$ cat config.mk
export PLATFORM = ihp-sg13g2
export DESIGN_NAME = vector_exec_sequencer
export DESIGN_NICKNAME = d
export VERILOG_FILES = /design/src/rtl/vec_exec_pkg.sv /design/src/rtl/vec_lane_alu.sv /design/src/rtl/vector_exec_sequencer.sv
export SDC_FILE = /design/constraint.sdc
export NUM_CORES = 1
export LEC_CHECK = 0
export ABC_AREA = 0
export BUFFER_PORTS_ARGS = -buffer_cell sg13g2_buf_2
export CORE_AREA = 20 20 433 353
export CTS_BUF_LIST = sg13g2_buf_8
export DETAILED_ROUTE_END_ITERATION = 6
export DIE_AREA = 0 0 453 373
export GPL_TIMING_DRIVEN = 0
export PLACE_DENSITY_LB_ADDON = 0.08
export SLEW_MARGIN = 20
export SYNTH_ARGS = -nofsm -noshare
export SYNTH_HDL_FRONTEND = slang
export SYNTH_HIERARCHICAL = 1
export SYNTH_SLANG_ARGS = --single-unit
$ cat constraint.sdc
create_clock -name CLK -period 4.6 [get_ports CLK]
set_clock_uncertainty 0.05 [all_clocks]
set_input_delay 0.46 -clock CLK [delete_from_list [all_inputs] [get_ports CLK]]
set_output_delay 0.46 -clock CLK [all_outputs]
set_load 0.02 [all_outputs]
$ cat src/rtl/vec_exec_pkg.sv
// Shared encodings for the vector execute sequencer and its lane ALUs.
package vec_exec_pkg;

    typedef enum logic [1:0] {
        OP_SCA = 2'b00,
        OP_VV  = 2'b01,
        OP_VS  = 2'b10,
        OP_RSV = 2'b11
    } optype_e;

    typedef enum logic [1:0] {
        ADD = 2'b00,
        SUB = 2'b01,
        AND = 2'b10,
        OR  = 2'b11
    } aluctrl_e;

    typedef enum logic [1:0] {
        IDLE = 2'b00,
        RUN  = 2'b01,
        DONE = 2'b10
    } seq_state_e;

endpackage

$ cat src/rtl/vec_lane_alu.sv
// One combinational L-bit lane: unsigned add/sub (wrapping or saturating), and, or.
import vec_exec_pkg::*;

module vec_lane_alu #(
    parameter int unsigned L = 8
) (
    input  logic [L-1:0] a,
    input  logic [L-1:0] b,
    input  logic [1:0]   alu_ctrl,
    input  logic         sat,
    output logic [L-1:0] y
);

    logic [L:0] sum;
    logic [L:0] diff;

    // The extra MSB is the carry out for add and the borrow for sub.
    assign sum  = {1'b0, a} + {1'b0, b};
    assign diff = {1'b0, a} - {1'b0, b};

    always_comb begin
        y = '0;
        case (aluctrl_e'(alu_ctrl))
            ADD:     y = (sat && sum[L])  ? '1 : sum[L-1:0];
            SUB:     y = (sat && diff[L]) ? '0 : diff[L-1:0];
            AND:     y = a & b;
            OR:      y = a | b;
            default: y = '0;
        endcase
    end

endmodule

$ cat src/rtl/vector_exec_sequencer.sv
// Multi-beat vector execute unit: P lane ALUs sweep an I-element vector, P elements per beat.
import vec_exec_pkg::*;

module vector_exec_sequencer #(
    parameter  int unsigned L  = 8,
    parameter  int unsigned I  = 20,
    parameter  int unsigned P  = 4,
    localparam int unsigned NB = (I + P - 1) / P,
    localparam int unsigned BW = $clog2(NB) + 1
) (
    input  logic            CLK,
    input  logic            RST,
    input  logic            start_i,
    output logic            ready_o,
    input  logic [1:0]      op_type_i,
    input  logic [1:0]      alu_ctrl_i,
    input  logic            sat_i,
    input  logic [I*L-1:0]  vec_a_i,
    input  logic [I*L-1:0]  vec_b_i,
    input  logic [L-1:0]    scalar_i,
    input  logic            hold_i,
    output logic            busy_o,
    output logic [BW-1:0]   beat_o,
    output logic [I*L-1:0]  result_o,
    output logic            zero_o,
    output logic            done_o
);

    localparam int unsigned NE = NB * P;

    seq_state_e      state_q;
    logic [BW-1:0]   beat_q;
    logic [I*L-1:0]  a_q;
    logic [I*L-1:0]  b_q;
    logic [1:0]      ctrl_q;
    logic            sat_q;
    logic [I*L-1:0]  result_q;
    logic            zero_q;

    logic [NE*L-1:0] a_pad;
    logic [NE*L-1:0] b_pad;
    logic [L-1:0]    lane_a [P];
    logic [L-1:0]    lane_b [P];
    logic [L-1:0]    lane_y [P];
    logic [I*L-1:0]  res_next;
    logic            run_adv;
    logic            start_ok;

    assign run_adv  = (state_q == RUN) && !hold_i;
    assign start_ok = start_i && ((op_type_i == OP_VV) || (op_type_i == OP_VS));

    // Operands are zero-padded to a whole number of beats so tail lanes never index past I.
    always_comb begin
        a_pad = '0;
        b_pad = '0;
        a_pad[I*L-1:0] = a_q;
        b_pad[I*L-1:0] = b_q;
    end

    always_comb begin
        for (int unsigned k = 0; k < P; k++) begin
            lane_a[k] = '0;
            lane_b[k] = '0;
        end
        for (int unsigned bt = 0; bt < NB; bt++) begin
            if (beat_q == BW'(bt)) begin
                for (int unsigned k = 0; k < P; k++) begin
                    lane_a[k] = a_pad[(bt*P + k)*L +: L];
                    lane_b[k] = b_pad[(bt*P + k)*L +: L];
                end
            end
        end
    end

    for (genvar k = 0; k < P; k++) begin : g_lane
        vec_lane_alu #(.L(L)) u_alu (
            .a        (lane_a[k]),
            .b        (lane_b[k]),
            .alu_ctrl (ctrl_q),
            .sat      (sat_q),
            .y        (lane_y[k])
        );
    end

    // Only real elements exist here, so the masked tail lanes of the last beat have no target.
    for (genvar i = 0; i < I; i++) begin : g_elem
        assign res_next[i*L +: L] = (run_adv && (beat_q == BW'(i / P))) ? lane_y[i % P]
                                                                        : result_q[i*L +: L];
    end

    always_ff @(posedge CLK or negedge RST) begin
        if (!RST) begin
            state_q  <= IDLE;
            beat_q   <= '0;
            a_q      <= '0;
            b_q      <= '0;
            ctrl_q   <= '0;
            sat_q    <= 1'b0;
            result_q <= '0;
            zero_q   <= 1'b0;
        end else begin
            case (state_q)
                IDLE: begin
                    if (start_ok) begin
                        a_q     <= vec_a_i;
                        b_q     <= (op_type_i == OP_VS) ? {I{scalar_i}} : vec_b_i;
                        ctrl_q  <= alu_ctrl_i;
                        sat_q   <= sat_i;
                        beat_q  <= '0;
                        state_q <= RUN;
                    end
                end
                RUN: begin
                    if (!hold_i) begin
                        result_q <= res_next;
                        if (beat_q == BW'(NB - 1)) begin
                            zero_q  <= (res_next == '0);
                            state_q <= DONE;
                        end else begin
                            beat_q <= beat_q + BW'(1);
                        end
                    end
                end
                DONE:    state_q <= IDLE;
                default: state_q <= IDLE;
            endcase
        end
    end

    assign ready_o  = (state_q == IDLE);
    assign busy_o   = (state_q == RUN);
    assign done_o   = (state_q == DONE);
    assign beat_o   = beat_q;
    assign result_o = result_q;
    assign zero_o   = zero_q;

endmodule

==> metrics.txt, run 1 <==
fraction of final layout cells with drive strength greater than 1=0.221; most prevalent standard cell on the critical path=buf_2; violated checks=max-fanout violations; area growth from synthesis to layout=20.0%; diode count=0; CTS Root Cell=buf_8; largest fanout on the critical path=8; cts bufs inserted=79; Post-Synthesis Cells=2656; startpoint of the worst setup timing path=beat_o[2]; antenna violation net count after detailed routing=0; Worst Setup Start Kind=register; first-iteration detailed-routing DRC count=1495; grt ovf=0; all-layer global routing usage=0.122; time the final worst path needs with I/O delays and setup=4.39 ns; chip width=453 um; largest stage delay on the critical path=0.27 ns; via-per-instance ratio=6.76; area share of the largest cell type after synthesis=0.507; beginning of the worst hold path=vec_a_i[75]; post-layout instance count excluding filler cells=3594; summed instance area of the synthesized netlist=0.0474 mm2; global-route wire length before repair=224000 um; total number of yosys warnings=7; register bit count reported by yosys=490; max-slew violation total from the final report=0; final hold violation count=0; Metal3 layer wire length in the routed design=81500 um; slew at the pin closest to its max-slew limit=0.497 ns; via count=24308; post-layout net count=3926; detailed placer's ending HPWL=134000 um; maximum level of the CTS H-tree=4; vias in the first global route=25447; Metal4 WL post-DR=7030 um; die footprint=0.169 mm2; number of tap cells added at floorplan=0; classification of the worst setup path=reg -> reg; CTS clk-pin slew, worst paths=0.03 ns; effective utilization at floorplan=0.349; sequential fraction of the synthesis area=0.507; pins over their fanout limit=1; cell types with the largest area share after synthesis=dfrbpq_1 (51%), mux2_1 (13%), nand2_1 (4.9%); most frequent cell after synthesis=dfrbpq_1; kind of path behind the tightest hold check=in -> reg; insertion delay to the later sink of the worst-skew pair=0.39 ns; clock sink count=490; slew margin rel.=0.802; routed length per placed instance=45.6 um; number of buffers between clock root and the deepest sink=3; routability congestion estimate=0.557; I/O Buffers=503; result of the run=complete, but fails checks; critical path endpoint category=register; setup violation total in the final timing report=0; required time at the endpoint of the critical path=4.80 ns; cell count after placement=3450; CP max-delay cell=a22oi_1; number of violations of the max-capacitance limit=0; most used flip-flop cell after synthesis=dfrbpq_1; R2R Path Start=beat_o[2]; Mapped Nets=2993; vertical die dimension=373 um; number of antenna violations at the first check in global routing=7; wire length on Metal2=75200 um; number of distinct library cells after synthesis=36; worst endpoint data arrival time=4.59 ns; top cells by count, synth=dfrbpq_1 (490), mux2_1 (345), nand2_1 (321); Synth Area per Inst=17.8 um2; Placement Rows=87; most area-hungry cell type in the Yosys netlist=dfrbpq_1; Initial DRT Pass Iterations=4; TritonCTS clock tree=done; period utilisation layout=0.954; boundary pin count=505; remaining routing DRC violations=0; routed wire length=164000 um; core area=0.136 mm2; Max Freq=228 MHz; maximum number of pins on one net before global-route repair=17
[area by class of cell]
| cell class | instances | area (um2) |
|---|---|---|
| clock inverters | 5 | 29.0 |
| plain buffers | 230 | 2360 |
| multi-input cells | 1879 | 20800 |
| repair buffers | 862 | 7430 |
| inverters | 47 | 263 |
| clock buffers | 81 | 1910 |
| fillers | 8448 | 78900 |
| flip-flops and latches | 490 | 24000 |
[sequential cells by signal (all words and copies together), names as in the netlist]
signal and flops:
a_pad 160, beat_o 4, result_o 160, state_q 2, ctrl_q 2, zero_o 1
b_pad 160, sat_q 1
[critical path: cells and delay by family (launching register included)]
kind                   cells  cell delay, ns
AND/OR/NAND/NOR           11            1.57
buffers and inverters     10            1.37
AO/OA/AOI/OAI              5            0.89
flip-flops                 1            0.20
multiplexers               1            0.16
[worst paths after layout]
check / end / slack [ns] / depth (start not counted)
setup / recovery: zero_o / 0.21 / 27
hold / removal: a_pad[75] / 0.22 / 2
setup reg to reg: zero_o / 0.21 / 27
hold reg to reg: b_pad[6] / 0.23 / 2
max in group asynchronous: result_o[116] / 2.86 / 6
min in group asynchronous: b_pad[127] / 0.67 / 3
[cell families (layout without fill, tap and decap cells)]
family,after synthesis,in the layout,synth area share
AO/OA/AOI/OAI,697,697,0.146
XOR/XNOR,59,59,0.0181
buffers and inverters,287,1225,0.0560
flip-flops,490,490,0.507
multiplexers,345,345,0.132
AND/OR/NAND/NOR,778,778,0.141
[metrics by stage]
stage               worst slack, ns  area, um2  hold slack (ns)  utilization  TNS [ns]
floorplan                      1.12      47400            0.213            -         0
global placement              -2.45      51900            0.222        0.382  -1037.65
detailed placement           -0.880      54000            0.226        0.398     -2.71
CTS                        0.000619      56400            0.159        0.416         0
global route                -0.0469      56800            0.113        0.419   -0.0469
finish                        0.213      56800            0.216        0.419         0
[routing by layer]
layer   share of wire  vias to the layer above  GRT usage
Metal2           0.46                    11739      0.264
Metal4          0.043                       29    0.00746
Metal1              -                    11763          -
Metal5         0.0015                        -   0.000302
Metal3           0.50                      777      0.220
[timing repair]
action / CTS / global route
endpoints found under the setup margin: 42 / 1
hold endpoints to repair: 0 / 0
gates cloned: 0 / 0
pin swaps: 28 / 27
hold buffers: 0 / 0
setup buffers: 41 / 27
resized for setup: 33 / 63
[cells in the final DEF (no fill, tap or decap)]
cell	n
buf_1	441
and4_1	2
a22oi_1	145
mux2_1	345
nand2b_2	4
nor4_2	11
nor3_2	5
o21ai_1	247
a21oi_2	4
nand2b_1	19
or2_1	7
buf_4	52
nor4_1	43
or4_1	13
dfrbpq_1	490
xor2_1	21
a21o_1	30
a221oi_1	36
buf_8	99
xnor2_1	38
and2_1	21
nand3b_1	1
nand3_1	94
nor2b_2	5
or3_1	3
inv_2	5
buf_16	4
nor2b_1	26
nor3_1	56
and3_1	7
nor2_1	97
nand2_1	321
nand4_1	18
a21o_2	3
nor2_2	9
a21oi_1	232
inv_1	47
buf_2	577
or2_2	16
Power of run 1 is left out: the tool's default activity adds up to more than one toggle a clock period on the data nets, which glitch-free logic cannot reach.
==> inputs of run 2 (changes only) <==
==> constraint.sdc (replaced) <==
create_clock -name CLK -period 3.76 [get_ports CLK]
set_clock_uncertainty 0.05 [all_clocks]
set_input_delay 0.376 -clock CLK [delete_from_list [all_inputs] [get_ports CLK]]
set_output_delay 0.376 -clock CLK [all_outputs]
set_load 0.02 [all_outputs]
==> metrics.txt, run 2 (synthesis gave the netlist of run 1 again) <==
I/O Buffers=503; cts bufs inserted=79; area growth from synthesis to layout=24.8%; max-slew violation total from the final report=0; count of cells along the worst hold path=2; number of cells on the worst reg-to-reg path=26; insertion delay to the later sink of the worst-skew pair=0.39 ns; first-iteration detailed-routing DRC count=1568; effective utilization at floorplan=0.349; time the final worst path needs with I/O delays and setup=3.80 ns; most used cells in the layout excluding fill and tap cells=buf_2 (593), buf_1 (492), dfrbpq_1 (486); number of antenna violations at the first check in global routing=4; slew margin rel.=0.803; via-per-instance ratio=6.66; post-layout net count=4056; core area=0.136 mm2; antenna violation net count after detailed routing=0; maximum level of the CTS H-tree=4; number of buffers between clock root and the deepest sink=3; remaining routing DRC violations=0; kind of path behind the tightest hold check=in -> reg; beginning of the worst hold path=vec_a_i[75]; worst reg-to-reg setup slack=-0.04 ns; most common cell after layout, fill and taps aside=buf_2; setup repair after global routing missed its margin=yes; violated checks=max-fanout violations, negative setup slack; boundary pin count=505; number of tap cells added at floorplan=0; largest fanout on the critical path=8; final hold violation count=0; chip width=453 um; required time at the endpoint of the critical path=3.97 ns; worst hold slack across all endpoints=0.130 ns; setup violation total in the final timing report=1; detailed placer's ending HPWL=134000 um; pins over their fanout limit=1; CTS clk-pin slew, worst paths=0.03 ns; TritonCTS clock tree=done; Placement Rows=87; worst endpoint data arrival time=4.00 ns; all-layer global routing usage=0.124; grt ovf=0; vertical die dimension=373 um; setup slack after layout=-0.0377 ns; fraction of final layout cells with drive strength greater than 1=0.244; quantity of hold-fixing buffers added after cts=0; routability congestion estimate=0.557; diode count=0; number of violations of the max-capacitance limit=0; period utilisation layout=1.01; most prevalent standard cell on the critical path=buf_8; Initial DRT Pass Iterations=5; maximum number of pins on one net before global-route repair=17; Reg-to-Reg End=zero_o; R2R Path Start=beat_o[1]; vias in the first global route=25906; die footprint=0.169 mm2; classification of the worst setup path=reg -> reg; result of the run=complete, but fails checks; Min-Delay Endpoint=a_pad[75]; slew at the pin closest to its max-slew limit=0.493 ns; largest stage delay on the critical path=0.30 ns; Max Freq=263 MHz; via count=24814; CP max-delay cell=nand3_1; routed length per placed instance=44.6 um; global-route wire length before repair=227000 um; Worst Setup Start Kind=register; critical path endpoint category=register; clock sink count=490; CTS Root Cell=buf_8; routed wire length=166000 um
[run 2: cell count changes in the layout (fill, tap and decap cells not counted), sizes merged]
cell  before   now
buf     1173  1303
[run 2: area by class of cell]
| cell class | instances | area [um2] |
|---|---|---|
| buffer | 225 | 2700 |
| fill | 8349 | 76700 |
| clock buffer | 81 | 1910 |
| multi-input combinational | 1879 | 21100 |
| sequential | 490 | 24000 |
| inverter | 47 | 263 |
| timing repair buffer | 997 | 9110 |
| clock inverter | 5 | 29.0 |
[run 2: how the worst max path moves through the flow]
| stage | from | to | slack (ns) | depth (start not counted) |
|---|---|---|---|---|
| 2_1_floorplan | beat_o[2] | zero_o | 0.28 | 25 |
| 6_report | beat_o[1] | zero_o | -0.04 | 26 |
| 3_3_place_gp | RST | a_pad[100] | -3.21 | 1 |
| 3_5_place_dp | beat_o[0] | zero_o | -1.72 | 30 |
| 5_1_grt | beat_o[1] | zero_o | -0.25 | 30 |
| 4_1_cts | beat_o[2] | zero_o | 0.003 | 28 |
[run 2: per-stage QoR]
stage	utilization	worst slack, ns	cells	cell area [um2]	setup TNS [ns]
2_1_floorplan	-	0.282	2656	47400	0
3_3_place_gp	0.382	-3.21	3159	51900	-1456.63
3_5_place_dp	0.398	-1.72	3450	54000	-119.16
4_1_cts	0.430	0.00294	3684	58400	0
5_1_grt	0.435	-0.252	3724	59100	-0.268
6_report	0.435	-0.0377	3724	59100	-0.0377
[run 2: critical path, delay by kind of cell (launching register included)]
kind | cells | cell delay [ns]
buf+inv | 8 | 0.95
compound gates | 5 | 0.63
simple gates | 13 | 1.82
flops | 1 | 0.21
[run 2: timing repair]
action	4_1_cts	5_1_grt
pin swaps	103	59
resized for setup	246	42
endpoints found under the setup margin	161	3
setup buffers	162	43
[run 2: layer usage]
metal / vias up / routed length, um / GRT usage
Metal3: 827 / 81900 / 0.222
Metal1: 12040 / - / -
Metal4: 15 / 7310 / 0.00899
Metal2: 11932 / 76600 / 0.268
Metal5: - / 168 / 0
Power of run 2 is left out for the same reason.
==> inputs of run 3 (changes only) <==
--- a/config.mk
+++ b/config.mk
@@ -13,6 +13,8 @@
 export DIE_AREA = 0 0 453 373
 export GPL_TIMING_DRIVEN = 0
 export PLACE_DENSITY_LB_ADDON = 0.08
+export REMOVE_ABC_BUFFERS = 1
+export SKIP_CTS_REPAIR_TIMING = 1
 export SLEW_MARGIN = 20
 export SYNTH_ARGS = -nofsm -noshare
 export SYNTH_HDL_FRONTEND = slang
==> metrics.txt, run 3 (synthesis gave the netlist of run 1 again) <==
Max Freq=255 MHz; fraction of final layout cells with drive strength greater than 1=0.224; routed wire length=148000 um; largest fanout on the critical path=4; effective utilization at floorplan=0.349; vertical die dimension=373 um; Initial DRT Pass Iterations=5; via count=23897; pins over their fanout limit=1; cts bufs inserted=79; setup repair after global routing missed its margin=yes; number of buffers between clock root and the deepest sink=3; TritonCTS clock tree=done; diode count=0; boundary pin count=505; antenna violation net count after detailed routing=0; area growth from synthesis to layout=22.7%; wire length on Metal2=73400 um; Metal3 layer wire length in the routed design=70900 um; largest stage delay on the critical path=0.20 ns; maximum number of pins on one net before global-route repair=17; period utilisation layout=1.04; insertion delay to the later sink of the worst-skew pair=0.39 ns; grt ovf=0; vias in the first global route=23983; setup violation total in the final timing report=3; die footprint=0.169 mm2; post-layout net count=4011; global-route wire length before repair=202000 um; CTS clk-pin slew, worst paths=0.04 ns; number of tap cells added at floorplan=0; slew margin rel.=0.754; most prevalent standard cell on the critical path=buf_1; share of the core filled with cells in the final layout=0.428; number of violations of the max-capacitance limit=0; final hold violation count=0; all-layer global routing usage=0.108; via-per-instance ratio=6.50; kind of path behind the tightest hold check=in -> reg; setup slack after layout=-0.166 ns; critical path endpoint category=register; first-iteration detailed-routing DRC count=1178; max-slew violation total from the final report=0; CP max-delay cell=dfrbpq_2; Placement Rows=87; worst endpoint data arrival time=4.15 ns; most common cell after layout, fill and taps aside=buf_2; slew at the pin closest to its max-slew limit=0.617 ns; violated checks=max-fanout violations, negative setup slack; I/O Buffers=504; Worst Setup Start Kind=register; detailed placer's ending HPWL=118000 um; time the final worst path needs with I/O delays and setup=3.93 ns; core area=0.136 mm2; setup total negative slack=-0.310 ns; number of antenna violations at the first check in global routing=1; most used cells in the layout excluding fill and tap cells=buf_2 (540), buf_1 (536), dfrbpq_1 (486); chip width=453 um; clock sink count=490; category of cells accounting for the largest share of critical-path delay=buffers and inverters; Metal4 WL post-DR=3700 um; classification of the worst setup path=reg -> reg; result of the run=complete, but fails checks; remaining routing DRC violations=0; maximum level of the CTS H-tree=4; routed length per placed instance=40.3 um; CTS Root Cell=buf_8; routability congestion estimate=0.549; total buffers and inverters traversed by the critical path=47; required time at the endpoint of the critical path=3.98 ns; worst reg-to-reg setup slack=-0.17 ns
==> run 3: cell type report <==
class	instances	area, um2
Sequential cell	490	24000
Timing Repair Buffer	1177	10800
Multi-Input combinational cell	1879	21000
Fill cell	8278	77700
Clock buffer	83	1960
Inverter	47	263
==> run 3: worst reg2reg max path: cells and delay by family (launching register included) <==
family | cells | stage delay, ns
buffers and inverters | 47 | 3.38
and+or+nand+nor | 1 | 0.06
muxes | 1 | 0.15
DFF | 1 | 0.20
==> run 3: path summary, 6_finish.rpt <==
kind | from | to | cells after the start
max in group asynchronous | RST | a_pad[141] | 7
max reg2reg | beat_o[2] | beat_o[3] | 49
min in group asynchronous | RST | result_o[69] | 3
min | sat_i | sat_q | 2
min reg2reg | b_pad[81] | b_pad[81] | 2
max | beat_o[2] | beat_o[3] | 49
==> run 3: metal layers <==
layer	GRT usage	share of wire	vias up
Metal5	0	0.000027	-
Metal4	0.00178	0.025	2
Metal2	0.245	0.50	11443
Metal1	-	-	11914
Metal3	0.190	0.48	538
==> run 3: stage by stage <==
stage                     std cells  hold slack (ns)  setup WS, ns  instance area (um2)
after floorplan                2416            0.213         -3.69                45000
after global placement         2920            0.221         -6.81                49500
after detailed placement       3303            0.226         -1.90                52300
after CTS                      3386           0.0614         -1.92                54300
after global routing           3676           0.0517        -0.412                58100
final                          3676            0.127        -0.166                58100
Power of run 3 is left out for the same reason.
